$ cat config.mk
export PLATFORM = ihp-sg13g2
export DESIGN_NAME = fft_stage_ctrl
export DESIGN_NICKNAME = d
export VERILOG_FILES = /design/src/rtl/fft_stage_ctrl.sv
export SDC_FILE = /design/constraint.sdc
export NUM_CORES = 1
export LEC_CHECK = 0
export BUFFER_PORTS_ARGS = -buffer_cell sg13g2_buf_1
export CORE_MARGIN = 20
export CORE_UTILIZATION = 50
export DETAILED_ROUTE_END_ITERATION = 8
export HOLD_SLACK_MARGIN = 0.05
export PLACE_DENSITY_LB_ADDON = 0.08
export SKIP_LAST_GASP = 1
export SYNTH_ARGS = -nofsm -noshare
export SYNTH_HDL_FRONTEND = slang
export SYNTH_SLANG_ARGS = --single-unit
export TNS_END_PERCENT = 100
$ cat constraint.sdc
create_clock -name iCLK -period 4.2 [get_ports iCLK]
set_input_delay 0.42 -clock iCLK [delete_from_list [all_inputs] [get_ports iCLK]]
set_output_delay 0.42 -clock iCLK [all_outputs]
set_load 0.02 [all_outputs]
$ cat src/rtl/fft_stage_ctrl.sv
// Stage sequencer for the in-place ping-pong FFT: read/twiddle address streams, delayed write strobes, RAM-set swap per stage.
// Optional cycle counter output oCYCLES is built when FFT_CTRL_CYCLE_CNT_EN is defined.
module fft_stage_ctrl #(
    parameter int ADDR_W   = 9,
    parameter int STAGES   = 6,
    parameter int PIPE_LAT = 4
) (
    input  logic              iCLK,
    input  logic              iRESET,
    input  logic              iSTART,
    output logic [ADDR_W-1:0] oADDR_RD,
    output logic [ADDR_W-1:0] oADDR_WR,
    output logic              oWE,
    output logic [ADDR_W-1:0] oTW_ADDR,
    output logic              oRAM_SEL,
    output logic [3:0]        oSTAGE,
    output logic              oBUSY,
`ifdef FFT_CTRL_CYCLE_CNT_EN
    output logic [15:0]       oCYCLES,
`endif
    output logic              oRDY
);

    typedef enum logic [1:0] {S_IDLE, S_RUN, S_DRAIN, S_DONE} state_t;

    localparam logic [3:0] LAST_STAGE = 4'(STAGES - 1);
    localparam logic [3:0] DRAIN_LAST = 4'(PIPE_LAT - 1);

    state_t              state_q, state_d;
    logic [ADDR_W-1:0]   k_q, k_d;
    logic [3:0]          stage_q, stage_d;
    logic [3:0]          drain_q, drain_d;
    logic                ram_sel_q, ram_sel_d;
    logic                rdy_q, rdy_d;
    logic [PIPE_LAT-1:0] vld_q;
    logic [ADDR_W-1:0]   tag_q [PIPE_LAT];
    logic                start_ok;
    logic                busy;

    assign busy     = (state_q == S_RUN) || (state_q == S_DRAIN);
    assign start_ok = iSTART && ((state_q == S_IDLE) || (state_q == S_DONE));

    // NOTE: every variable gets its hold value first so no path through the case leaves one unassigned (no latch).
    always_comb begin
        state_d   = state_q;
        k_d       = k_q;
        stage_d   = stage_q;
        drain_d   = drain_q;
        ram_sel_d = ram_sel_q;
        rdy_d     = rdy_q;
        unique case (state_q)
            S_IDLE, S_DONE: begin
                if (iSTART) begin
                    state_d   = S_RUN;
                    k_d       = '0;
                    stage_d   = '0;
                    ram_sel_d = 1'b0;
                    rdy_d     = 1'b0;
                end
            end
            S_RUN: begin
                k_d     = k_q + 1'b1;
                drain_d = '0;
                if (k_q == '1) state_d = S_DRAIN;
            end
            S_DRAIN: begin
                drain_d = drain_q + 4'd1;
                if (drain_q == DRAIN_LAST) begin
                    drain_d   = '0;
                    ram_sel_d = ~ram_sel_q;
                    if (stage_q == LAST_STAGE) begin
                        state_d = S_DONE;
                        rdy_d   = 1'b1;
                    end else begin
                        stage_d = stage_q + 4'd1;
                        state_d = S_RUN;
                    end
                end
            end
            default: state_d = S_IDLE;
        endcase
    end

    // NOTE: state registers use non-blocking assignments so all of them update from the same pre-edge values.
    always_ff @(posedge iCLK or posedge iRESET) begin
        if (iRESET) begin
            state_q   <= S_IDLE;
            k_q       <= '0;
            stage_q   <= '0;
            drain_q   <= '0;
            ram_sel_q <= 1'b0;
            rdy_q     <= 1'b0;
        end else begin
            state_q   <= state_d;
            k_q       <= k_d;
            stage_q   <= stage_d;
            drain_q   <= drain_d;
            ram_sel_q <= ram_sel_d;
            rdy_q     <= rdy_d;
        end
    end

    // A tag only moves with its valid bit, so the last stage keeps the most recent write address between writes.
    // NOTE: the tag line is a small register array, not RAM, so it is reset to give oADDR_WR a defined 0 out of reset.
    always_ff @(posedge iCLK or posedge iRESET) begin
        if (iRESET) begin
            vld_q <= '0;
            for (int i = 0; i < PIPE_LAT; i++) tag_q[i] <= '0;
        end else begin
            vld_q[0] <= (state_q == S_RUN);
            if (state_q == S_RUN) tag_q[0] <= k_q;
            for (int i = 1; i < PIPE_LAT; i++) begin
                vld_q[i] <= vld_q[i-1];
                if (vld_q[i-1]) tag_q[i] <= tag_q[i-1];
            end
        end
    end

`ifdef FFT_CTRL_CYCLE_CNT_EN
    logic [15:0] cycles_q, cycles_d;

    always_comb begin
        cycles_d = cycles_q;
        if (start_ok)                        cycles_d = '0;
        else if (busy && (cycles_q != '1))   cycles_d = cycles_q + 16'd1;
    end

    always_ff @(posedge iCLK or posedge iRESET) begin
        if (iRESET) cycles_q <= '0;
        else        cycles_q <= cycles_d;
    end

    assign oCYCLES = cycles_q;
`else
    logic unused_start_ok;
    assign unused_start_ok = start_ok;
`endif

    assign oADDR_RD = k_q;
    assign oTW_ADDR = k_q << {stage_q, 1'b0};
    assign oADDR_WR = tag_q[PIPE_LAT-1];
    assign oWE      = vld_q[PIPE_LAT-1];
    assign oRAM_SEL = ram_sel_q;
    assign oSTAGE   = stage_q;
    assign oBUSY    = busy;
    assign oRDY     = rdy_q;

endmodule

# After elaboration in Yosys (flattened, before gate mapping)
# Index checks and enable logic that the tools add are counted.
[totals]
ff_bits = 61
wordCells = 57
output_inout_bits = 35
in_bits = 3
[classes]
n_addsub = 3
n_reduce_logical = 11
shifts = 1
bitwise = 1
n_eq_ne = 11
n_mux = 19
[ops]
columns = ["cell", "count"]
rows = [
  ["9-bit case mux with 2 select lines", 1],
  ["4-bit two-way mux", 4],
  ["4-bit case mux with 2 select lines", 2],
  ["9-bit by 1-bit adder with 9-bit output, second input constant", 1],
  ["9-bit == test, second input constant", 1],
  ["9-bit two-way mux", 1],
  ["9-bit by 5-bit left shift with 9-bit output", 1],
  ["4-bit by 1-bit adder with 4-bit output, second input constant", 2],
  ["2-bit two-way mux", 4],
  ["4-bit AND reduction", 2],
  ["2-bit by 1-bit != test with 1-bit output, second input constant", 3],
  ["2-bit case mux with 3 select lines", 1],
  ["3-bit AND reduction", 2],
  ["2-bit nonzero test", 3],
  ["2-bit == test, second input constant", 2],
  ["4-bit by 2-bit == test with 1-bit output, second input constant", 1],
  ["4-bit by 3-bit == test with 1-bit output, second input constant", 1],
  ["1-bit two-way mux", 4],
  ["2-bit != test, second input constant", 2],
  ["1-bit case mux with 2 select lines", 2],
  ["2-bit by 1-bit == test with 1-bit output, second input constant", 1],
  ["2-bit logical NOT", 1],
  ["2-bit AND reduction", 1],
  ["2-bit OR reduction", 1],
  ["other kinds (2)", 2],
]

# Depth between registers and ports, before layout
# Gate-level depths: netlist of run 1.
[depth]
word_depth = 4
mapped_depth = 6

# Worst setup path before layout of run 1
# OpenSTA, ideal clock, no wires.
[synth_timing]
path_kind = "register to output"
start = "register stage_q[1] (netlist: oSTAGE[1])"
end = "output port oTW_ADDR[6]"
stages_incl_launch_ff = 6
n_path_buf = 2
arrival_ns = 0.941
t_required_ns = 3.780
setup_slack_ns = 2.839
cell_sequence = "dfrbpq_1 buf_2 buf_2 mux2_1 nor2_1 nor4_1"
[synth_between]
elab_chain_cells = 1
[synth_rtl]
columns = ["item", "line_no", "source"]
rows = [
  ["start, declared", "31", "logic [3:0] stage_q, stage_d;"],
  ["start signal, assigned", "96", "stage_q <= stage_d;"],
  ["9-bit by 5-bit left shift with 9-bit output", "140", "assign oTW_ADDR = k_q << {stage_q, 1'b0};"],
  ["end, declared", "14", "output logic [ADDR_W-1:0] oTW_ADDR,"],
]
# Every way passes these cells.

# Worst setup path in the final report of run 1
[layout_timing]
start = "register stage_q[0] (netlist: oSTAGE[0])"
end = "output port oTW_ADDR[5]"
# The elaborated chain is that of the path after synthesis.

==> results of run 1 <==
## state kept, by name (all words and copies together) (netlist names)
register  count
state_q       2
oADDR_WR      9
oSTAGE        4
oRDY          1
drain_q       4
oRAM_SEL      1
vld_q         4
oADDR_RD      9
tag_q        27
## report_power, final
group,switching [uW],total [uW],internal (uW)
combinational,7.96,9.79,1.80
clock,153,441,288
sequential,0,764,764
total,161,1220,1050
## cell type report
class / count / area [sq um] / share of cell area (%)
Multi-Input combinational cell: 161 / 1947 / 33.20
Clock buffer: 17 / 391.9 / 6.683
Timing Repair Buffer: 63 / 457.2 / 7.797
Inverter: 11 / 63.50 / 1.083
Clock inverter: 3 / 16.33 / 0.2785
Sequential cell: 61 / 2988 / 50.96
## cells by family (layout without fill, tap and decap cells)
group | count (synthesis) | in the layout | synth area share [%]
flops | 61 | 61 | 57.03
buf+inv | 35 | 94 | 5.817
mux | 42 | 42 | 14.61
compound gates | 38 | 38 | 7.198
xor+xnor | 8 | 8 | 2.216
simple gates | 73 | 73 | 13.12
## through the flow
step	power, uW	hold WS [ps]	utilization [%]
3_3_place_gp	781.2	276.8	54.55
6_report	1215	282.7	58.64
4_1_cts	1228	282.9	58.64
5_1_grt	1254	297.6	58.64
2_1_floorplan	778.2	191.1	-
3_5_place_dp	781.3	274.6	54.55
## placed cells by master, fill, tap and decap left out, drive strengths merged
cell type	count
inv	14
buf	80
nand2b	6
a21o	4
mux2	42
nand3	6
nor4	7
dfrbpq	61
a221oi	1
nand3b	1
and4	2
nor2	11
a22oi	7
nand2	12
and3	1
o21ai	20
nand4	2
and2	9
xnor2	3
nor2b	7
a21oi	6
nor3	9
xor2	5
## how the worst max path moves through the flow
stage | startpoint | endpoint | slack, ps | cells past startpoint
2_1_floorplan | iRESET | drain_q[0] | 2500 | 1
3_3_place_gp | oSTAGE[0] | oTW_ADDR[5] | 2900 | 5
3_5_place_dp | oSTAGE[0] | oTW_ADDR[5] | 2880 | 5
4_1_cts | oSTAGE[0] | oTW_ADDR[5] | 2520 | 5
5_1_grt | oSTAGE[1] | oTW_ADDR[6] | 2390 | 5
6_report | oSTAGE[0] | oTW_ADDR[5] | 2530 | 5
## cells in the mapped netlist (3+ instances only)
| cell type | number |
|---|---|
| o21ai_1 | 20 |
| nand2b_1 | 5 |
| inv_1 | 9 |
| nor4_1 | 5 |
| mux2_1 | 40 |
| a22oi_1 | 7 |
| buf_8 | 3 |
| a21o_1 | 4 |
| buf_1 | 17 |
| nand3_1 | 6 |
| nor2b_1 | 7 |
| and2_1 | 9 |
| xor2_1 | 5 |
| nor2_1 | 11 |
| xnor2_1 | 3 |
| nor3_1 | 9 |
| a21oi_1 | 6 |
| nand2_1 | 11 |
| dfrbpq_1 | 61 |
## per-layer routing
layer / vias to the layer above / wire [microns] / global-route usage, %
Metal1: 1052 / - / -
Metal2: 836 / 4007 / 14.60
Metal3: 35 / 3514 / 9.376
Metal4: 0 / 121 / 0
Metal5: - / 0 / 0
==> reports/results.txt, run 1 <==
Vias: 1923
Nets: 318
CP delay by family, top: buffers and inverters
Initial Util: 52.39%
IO Pins: 38
Top post-synthesis cells by area: dfrbpq_1 (57%), mux2_1 (14%), o21ai_1 (3.5%), buf_1 (2.4%), and2_1 (1.6%)
Worst Hold End: vld_q[1]
WP buf/inv: 2
First-pass GRT wire length: 12770 microns
Gr ovfl total: 0
Die height: 142.4 microns
Crit path DAT: 1250 ps
Area Overhead vs Synth: 11.91%
Initial antenna violation count: 0
# DRC: 0
Dominant cell type by area after synthesis: dfrbpq_1
Critical path's slowest cell: dfrbpq_1
Final Cycle Share: 39.85%
Yosys synthesis warning count: 1
Hold path depth: 0
Crit-path max FO: 8
Placed Area: 0.005456 sq mm
Pin count of the biggest net entering global routing: 17
CP dominant cell by count: buf_1
# resized after CTS: 0
FF-to-FF Start: state_q[0]
Leak: 0.2964 uW
Total CTS buffers: 17
Final Hold Fails: 0
# port buffers: 37
Max VDD drop: 0.002014 V
H-tree Lvls: 4
Fraction of layout cells with a size suffix above 1: 8.228%
Slowest Stage Delay on Critical Path: 240 ps
P per Cell Area: 207.2 mW/mm^2
Placed insts: 296
Setup bufs post-CTS: 0
Critical path endpoint category: primary output
Slew Limit Fails: 0
Yosys reg bits: 61
Vias in the first global route: 2038
GRT Overall Usage: 5.838%
Hold Startpoint: vld_q[0]
Fin Setup TNS: 0 ps
Reg-to-reg setup timing slack: 2910 ps
CTS tree: built
Synth cell types: 32
Ant. Diodes: 0
Post-synth top area share: 57.03%
Post-route insts no fill: 316
R2r worst-path depth: 6
Clock Path Buffers: 2
Cells after synthesis: 257
R2R Path End: oSTAGE[0]
Design area: 0.005864 sq mm
Failing checks: max-fanout violations
Final setup fails: 0
Die width: 142.4 microns
Syn avg cell area: 20.39 sq um
Sequential share of the synthesized area: 57.03%
Slew HR: 90.81%
Drt wl/cell: 24.19 microns
Drt via density: 6.085
Max Clock Freq: 597.5 MHz
Max cap viols: 0
Core ar.: 0.01000 sq mm
Startpoint types: register
Wirelength, routed: 7643 microns
Worst EP required: 3780 ps
Post-Syn Area: 0.005240 sq mm
Sink Count: 61
Routability cong.: 0.5189
Clock transition at path regs: 30 ps
Max-fanout violation count: 1
Crit path cell chain: buf_1, nor2b_1, a22oi_1, nor3_1, buf_1
Antenna Violating Nets Remaining: 0
Syn_nets: 260
Worst skew pair latency: 320 ps
Root Buffer: buf_4
Worst slew pin tran: 230.4 ps
Pre-CTS setup slack: 2885 ps
First-pass iteration count of the detailed router: 4
Min-delay worst type: reg2reg
Row count: 26
Tmin final: 1674 ps
CTS Hold Buffers Added: 0
Final setup margin: 2526 ps
Initial DRC count: 81
RSZ-0062 raised after global routing: false
Post-DP HPWL: 5756 microns
Layout fillers: 507
Synth Flop Type: dfrbpq_1
Outcome: finished with violations
Tap Count: 0
Worst Path Class, Setup: reg2out
Die area: 0.02027 sq mm
Worst Clk Skew: 2.317 ps
(Power assumes the default switching activity.)
==> run 2, diff against run 1 <==
- clock period: 4.2 -> 1.42 ns (I/O delays scaled with it)
==> run 2 against run 1 <==
  * The run still ends with max-fanout violations unresolved
  * Total power rose to 3.0 times the previous value
  * Sequential share of layout area fell by 0.27 points
  * Flip-flop and latch count did not move
  * Non-clock buffer count rose by 1
  * Cell area rose by 0.53%
  * Die area did not move
  * Core utilization rose by 0.31 points
  * Setup slack got worse by 2400 ps
  * Critical path depth did not move
  * Global-route usage fell by 0.14 points
  * Hold slack got worse by 220 ps
  * Largest cell class unchanged
==> reports/results.txt, run 2 (synthesis gave the netlist of run 1 again) <==
Antenna Violating Nets Remaining: 0
Vias: 1925
Worst skew pair latency: 320 ps
Total CTS buffers: 17
Max cap viols: 0
Max VDD drop: 0.003538 V
Worst Clk Skew: 4.071 ps
Worst EP required: 1280 ps
Routability cong.: 0.5153
Most frequent cells in the layout: dfrbpq_1 (61), buf_1 (58), mux2_1 (40)
Seq pwr share: 62.8%
Pre-CTS setup slack: 378.1 ps
Core ar.: 0.01000 sq mm
H-tree Lvls: 4
Vias in the first global route: 2018
Tmin final: 1336 ps
Tap Count: 0
Drt wl/cell: 24.82 microns
P_int: 3119 uW
Die area: 0.02027 sq mm
Drt via density: 6.073
P_sw: 483.5 uW
Final Cycle Share: 94.09%
Max reg flops: 27
Clock transition at path regs: 30 ps
Final setup fails: 0
Clock Power Share: 36.4%
Die width: 142.4 microns
Top reg by flops: tag_q
Row count: 26
Final setup margin: 83.92 ps
Failing checks: max-fanout violations
Area Overhead vs Synth: 12.50%
Reg area: 0.002988 sq mm
Layout fillers: 513
Crit path DAT: 1190 ps
# port buffers: 37
Max Clock Freq: 748.5 MHz
Initial DRC count: 116
Total power: 3603 uW
Final Util: 58.94%
RSZ-0062 raised after global routing: true
Pin count of the biggest net entering global routing: 17
Gr ovfl total: 0
P per Cell Area: 611.1 mW/mm^2
Placed insts: 297
Wirelength, routed: 7869 microns
Ant. Diodes: 0
Crit-path max FO: 8
Initial antenna violation count: 0
# DRC: 0
Critical path endpoint category: primary output
GRT Overall Usage: 5.701%
Slew Limit Fails: 0
Leak: 0.2927 uW
Worst Path Class, Setup: reg2out
Root Buffer: buf_4
CTS tree: built
Comb power frac: 0.8%
First-pass iteration count of the detailed router: 4
Max-fanout violation count: 1
Most common cell after layout, fill and taps aside: dfrbpq_1
Initial Util: 52.39%
Area of the multi-input gates: 0.001958 sq mm
Min-delay worst type: in2async
Worst slew pin tran: 243.6 ps
Nets: 319
Startpoint types: register
First-pass GRT wire length: 12700 microns
Outcome: finished with violations
Post-route insts no fill: 317
Clock Path Buffers: 2
Setup bufs post-CTS: 0
Die height: 142.4 microns
Final Hold Fails: 0
Sink Count: 61
Slew HR: 90.28%
Fraction of layout cells with a size suffix above 1: 10.73%
Post-DP HPWL: 5787 microns
Net Sw Frac: 13.42%
IO Pins: 38
Fin Setup TNS: 0 ps
-- run 2: cell count changes in the layout (fill, tap and decap cells not counted) --
cell    previous run  this run
buf_1             63        58
nor4_2             2         3
inv_1             12        11
inv_2              2         3
buf_2              0         6
nor4_1             5         4
-- run 2: timing repair --
item | 4_1_cts | 5_1_grt
hold buffers | 0 | 0
gates resized for setup | 0 | 4
endpoints found under the setup margin | 0 | 8
-- run 2: layer usage --
| metal | global-route usage [%] | part of all wire (%) | routed length, microns | vias to the layer above |
|---|---|---|---|---|
| Metal1 | - | - | - | 1050 |
| Metal2 | 14.29 | 54 | 4228 | 867 |
| Metal3 | 9.128 | 46 | 3605 | 8 |
| Metal4 | 0 | 0.46 | 36 | 0 |
| Metal5 | 0 | 0 | 0 | - |
-- run 2: worst paths after layout --
path	startpoint	to	slack, ps	cells past startpoint
setup / recovery	oSTAGE[0]	oTW_ADDR[3]	80	5
hold / removal	iRESET	state_q[1]	60	2
setup reg to reg	oSTAGE[0]	oSTAGE[3]	370	5
hold reg to reg	vld_q[0]	vld_q[1]	260	0
max in group asynchronous	iRESET	vld_q[2]	920	4
min in group iCLK	iSTART	oRDY	130	3
-- run 2: per-stage QoR --
| stage | area, sq um | hold WS [ps] |
|---|---|---|
| after floorplan | 5242 | 191.1 |
| after global placement | 5470 | 257.6 |
| after detailed placement | 5470 | 258.1 |
| after CTS | 5879 | 54.78 |
| after global routing | 5895 | 61.19 |
| final | 5895 | 58.61 |
-- run 2: critical path, stage by stage (launching register included) --
cell      delay [ps]
dfrbpq_1         260
buf_1            180
and2_1           120
a21oi_1           40
nor4_1           110
buf_1            160
-- run 2: final cells by class --
cell class,instances,share of cell area (%)
Sequential cell,61,50.69
Multi-Input combinational cell,161,33.21
Timing Repair Buffer,64,8.064
Clock buffer,17,6.648
Inverter,11,1.108
Clock inverter,3,0.2770
-- run 2: power groups by stage --
| stage | sequential, uW | combinational, uW | clock [uW] |
|---|---|---|---|
| floorplan | 2280 | 17.6 | 0 |
| global placement | 2280 | 31.3 | 0 |
| detailed placement | 2280 | 31.2 | 0 |
| CTS | 2260 | 31.5 | 1340 |
| global route | 2260 | 34.1 | 1420 |
| finish | 2260 | 30.5 | 1310 |
==> run 3, diff against run 2 <==
- RECOVER_POWER: unset -> 50
==> run 3 against run 2 <==
  * The flow still finishes with violations (max-fanout violations)
  * Critical path depth stayed put
  * Routed wire length fell by 0.41%
  * Register-to-register slack got worse by 20 ps
  * Hold slack better by 52 ps
  * First-iteration DRC count unchanged
  * Clock skew rose by 0.61 ps
  * Count of clock-buffer cells in the layout is the same
  * Setup slack is essentially flat
  * Flip-flop and latch count unchanged
  * Largest cell class unchanged
==> reports/results.txt, run 3 (synthesis gave the netlist of run 1 again) <==
Min-delay worst type: in2async
Reg-to-reg setup timing slack: 350 ps
Outcome: finished with violations
Failing checks: max-fanout violations
Crit path launch: oSTAGE[0]
Die area: 0.02027 sq mm
Crit-path max FO: 8
Core ar.: 0.01000 sq mm
# port buffers: 37
Initial Util: 52.39%
Wirelength, routed: 7837 microns
Root Buffer: buf_4
IO Pins: 38
CTS tree: built
Worst Clk Skew: 4.681 ps
Worst slew pin tran: 243.6 ps
Pin count of the biggest net entering global routing: 17
Final Util: 58.87%
RSZ-0062 raised after global routing: true
Worst skew pair latency: 320 ps
Max cap viols: 0
Crit path to: oTW_ADDR[3]
Critical path endpoint category: primary output
Fraction of layout cells with a size suffix above 1: 9.464%
Tap Count: 0
Routed wl Metal4: 11 microns
First-pass GRT wire length: 12700 microns
Total power: 3602 uW
R2r worst-path depth: 5
Nets: 319
Most frequent cells in the layout: dfrbpq_1 (61), buf_1 (60), mux2_1 (40)
Slew Limit Fails: 0
Setup bufs post-CTS: 0
Clock Path Buffers: 2
Placed insts: 297
Ant. Diodes: 0
Post-route insts no fill: 317
Die height: 142.4 microns
Antenna Violating Nets Remaining: 0
Reg area: 0.002988 sq mm
Vias in the first global route: 2018
Routability cong.: 0.5153
Clock transition at path regs: 30 ps
GRT Overall Usage: 5.701%
Initial antenna violation count: 0
Worst Path Class, Setup: reg2out
H-tree Lvls: 4
# resized after CTS: 0
Area of the multi-input gates: 0.001958 sq mm
Post-DP HPWL: 5787 microns
Final Hold Fails: 0
Initial DRC count: 116
Sink Count: 61
CTS Hold Buffers Added: 0
Max Clock Freq: 748.2 MHz
Vias: 1919
Area Overhead vs Synth: 12.36%
Layout fillers: 514
Worst EP required: 1280 ps
Leak: 0.2929 uW
DRT Metal2 WL: 4225 microns
Crit path DAT: 1190 ps
First-pass iteration count of the detailed router: 4
Max VDD drop: 0.003538 V
Max reg flops: 27
FF-to-FF Start: state_q[1]
Slew HR: 90.28%
Final setup fails: 0
P per Cell Area: 611.7 mW/mm^2
R2R Path End: tag_q[28]
Drt wl/cell: 24.72 microns
Startpoint types: register
Final setup margin: 83.44 ps
Total CTS buffers: 17
DR WL Metal3: 3600 microns
Max-fanout violation count: 1
Row count: 26
Top reg by flops: tag_q
Gr ovfl total: 0
# DRC: 0
Tmin final: 1337 ps
Die width: 142.4 microns
Most common cell after layout, fill and taps aside: dfrbpq_1
Final Cycle Share: 94.12%
Drt via density: 6.054
Pre-CTS setup slack: 378.1 ps
Fin Setup TNS: 0 ps
-- run 3: changes by cell type in the layout (fill, tap and decap cells not counted) --
cell / change
inv_2: -2
buf_2: -2
buf_1: +2
inv_1: +2
-- run 3: final cells by class --
type	count	share of cell area, %
clock inverter	3	0.2773
timing repair buffer	64	8.012
inverter	11	1.048
sequential	61	50.76
multi-input combinational	161	33.25
clock buffer	17	6.656
-- run 3: how the worst min path moves through the flow --
| stage | startpoint | to | slack, ps |
|---|---|---|---|
| final | iRESET | state_q[1] | 110 |
| after floorplan | vld_q[0] | vld_q[1] | 190 |
| after CTS | iRESET | state_q[1] | 50 |
| after detailed placement | vld_q[0] | vld_q[1] | 260 |
| after global routing | iRESET | state_q[1] | 130 |
| after global placement | vld_q[2] | vld_q[3] | 260 |
-- run 3: per-stage QoR --
step,area [sq um],hold WS (ps)
final,5888,110.1
after CTS,5879,54.78
after floorplan,5242,191.1
after detailed placement,5470,258.1
after global placement,5470,257.6
after global routing,5888,132.2
-- run 3: worst max-delay path: stages, from the launching register on --
cell and delay (ps):
dfrbpq_1 260, buf_1 180, and2_1 120, a21oi_1 40
nor4_1 110, buf_1 160
-- run 3: report_power, final --
part / internal (uW) / switching (uW) / total, uW
registers: 2260 / 0 / 2260
clock network: 852 / 460 / 1310
logic: 5.73 / 23.6 / 29.4
-- run 3: routing by layer --
metal	track usage, %	share of wire (%)
Metal4	0	0.14
Metal5	0	0
Metal3	9.128	46
Metal2	14.29	54
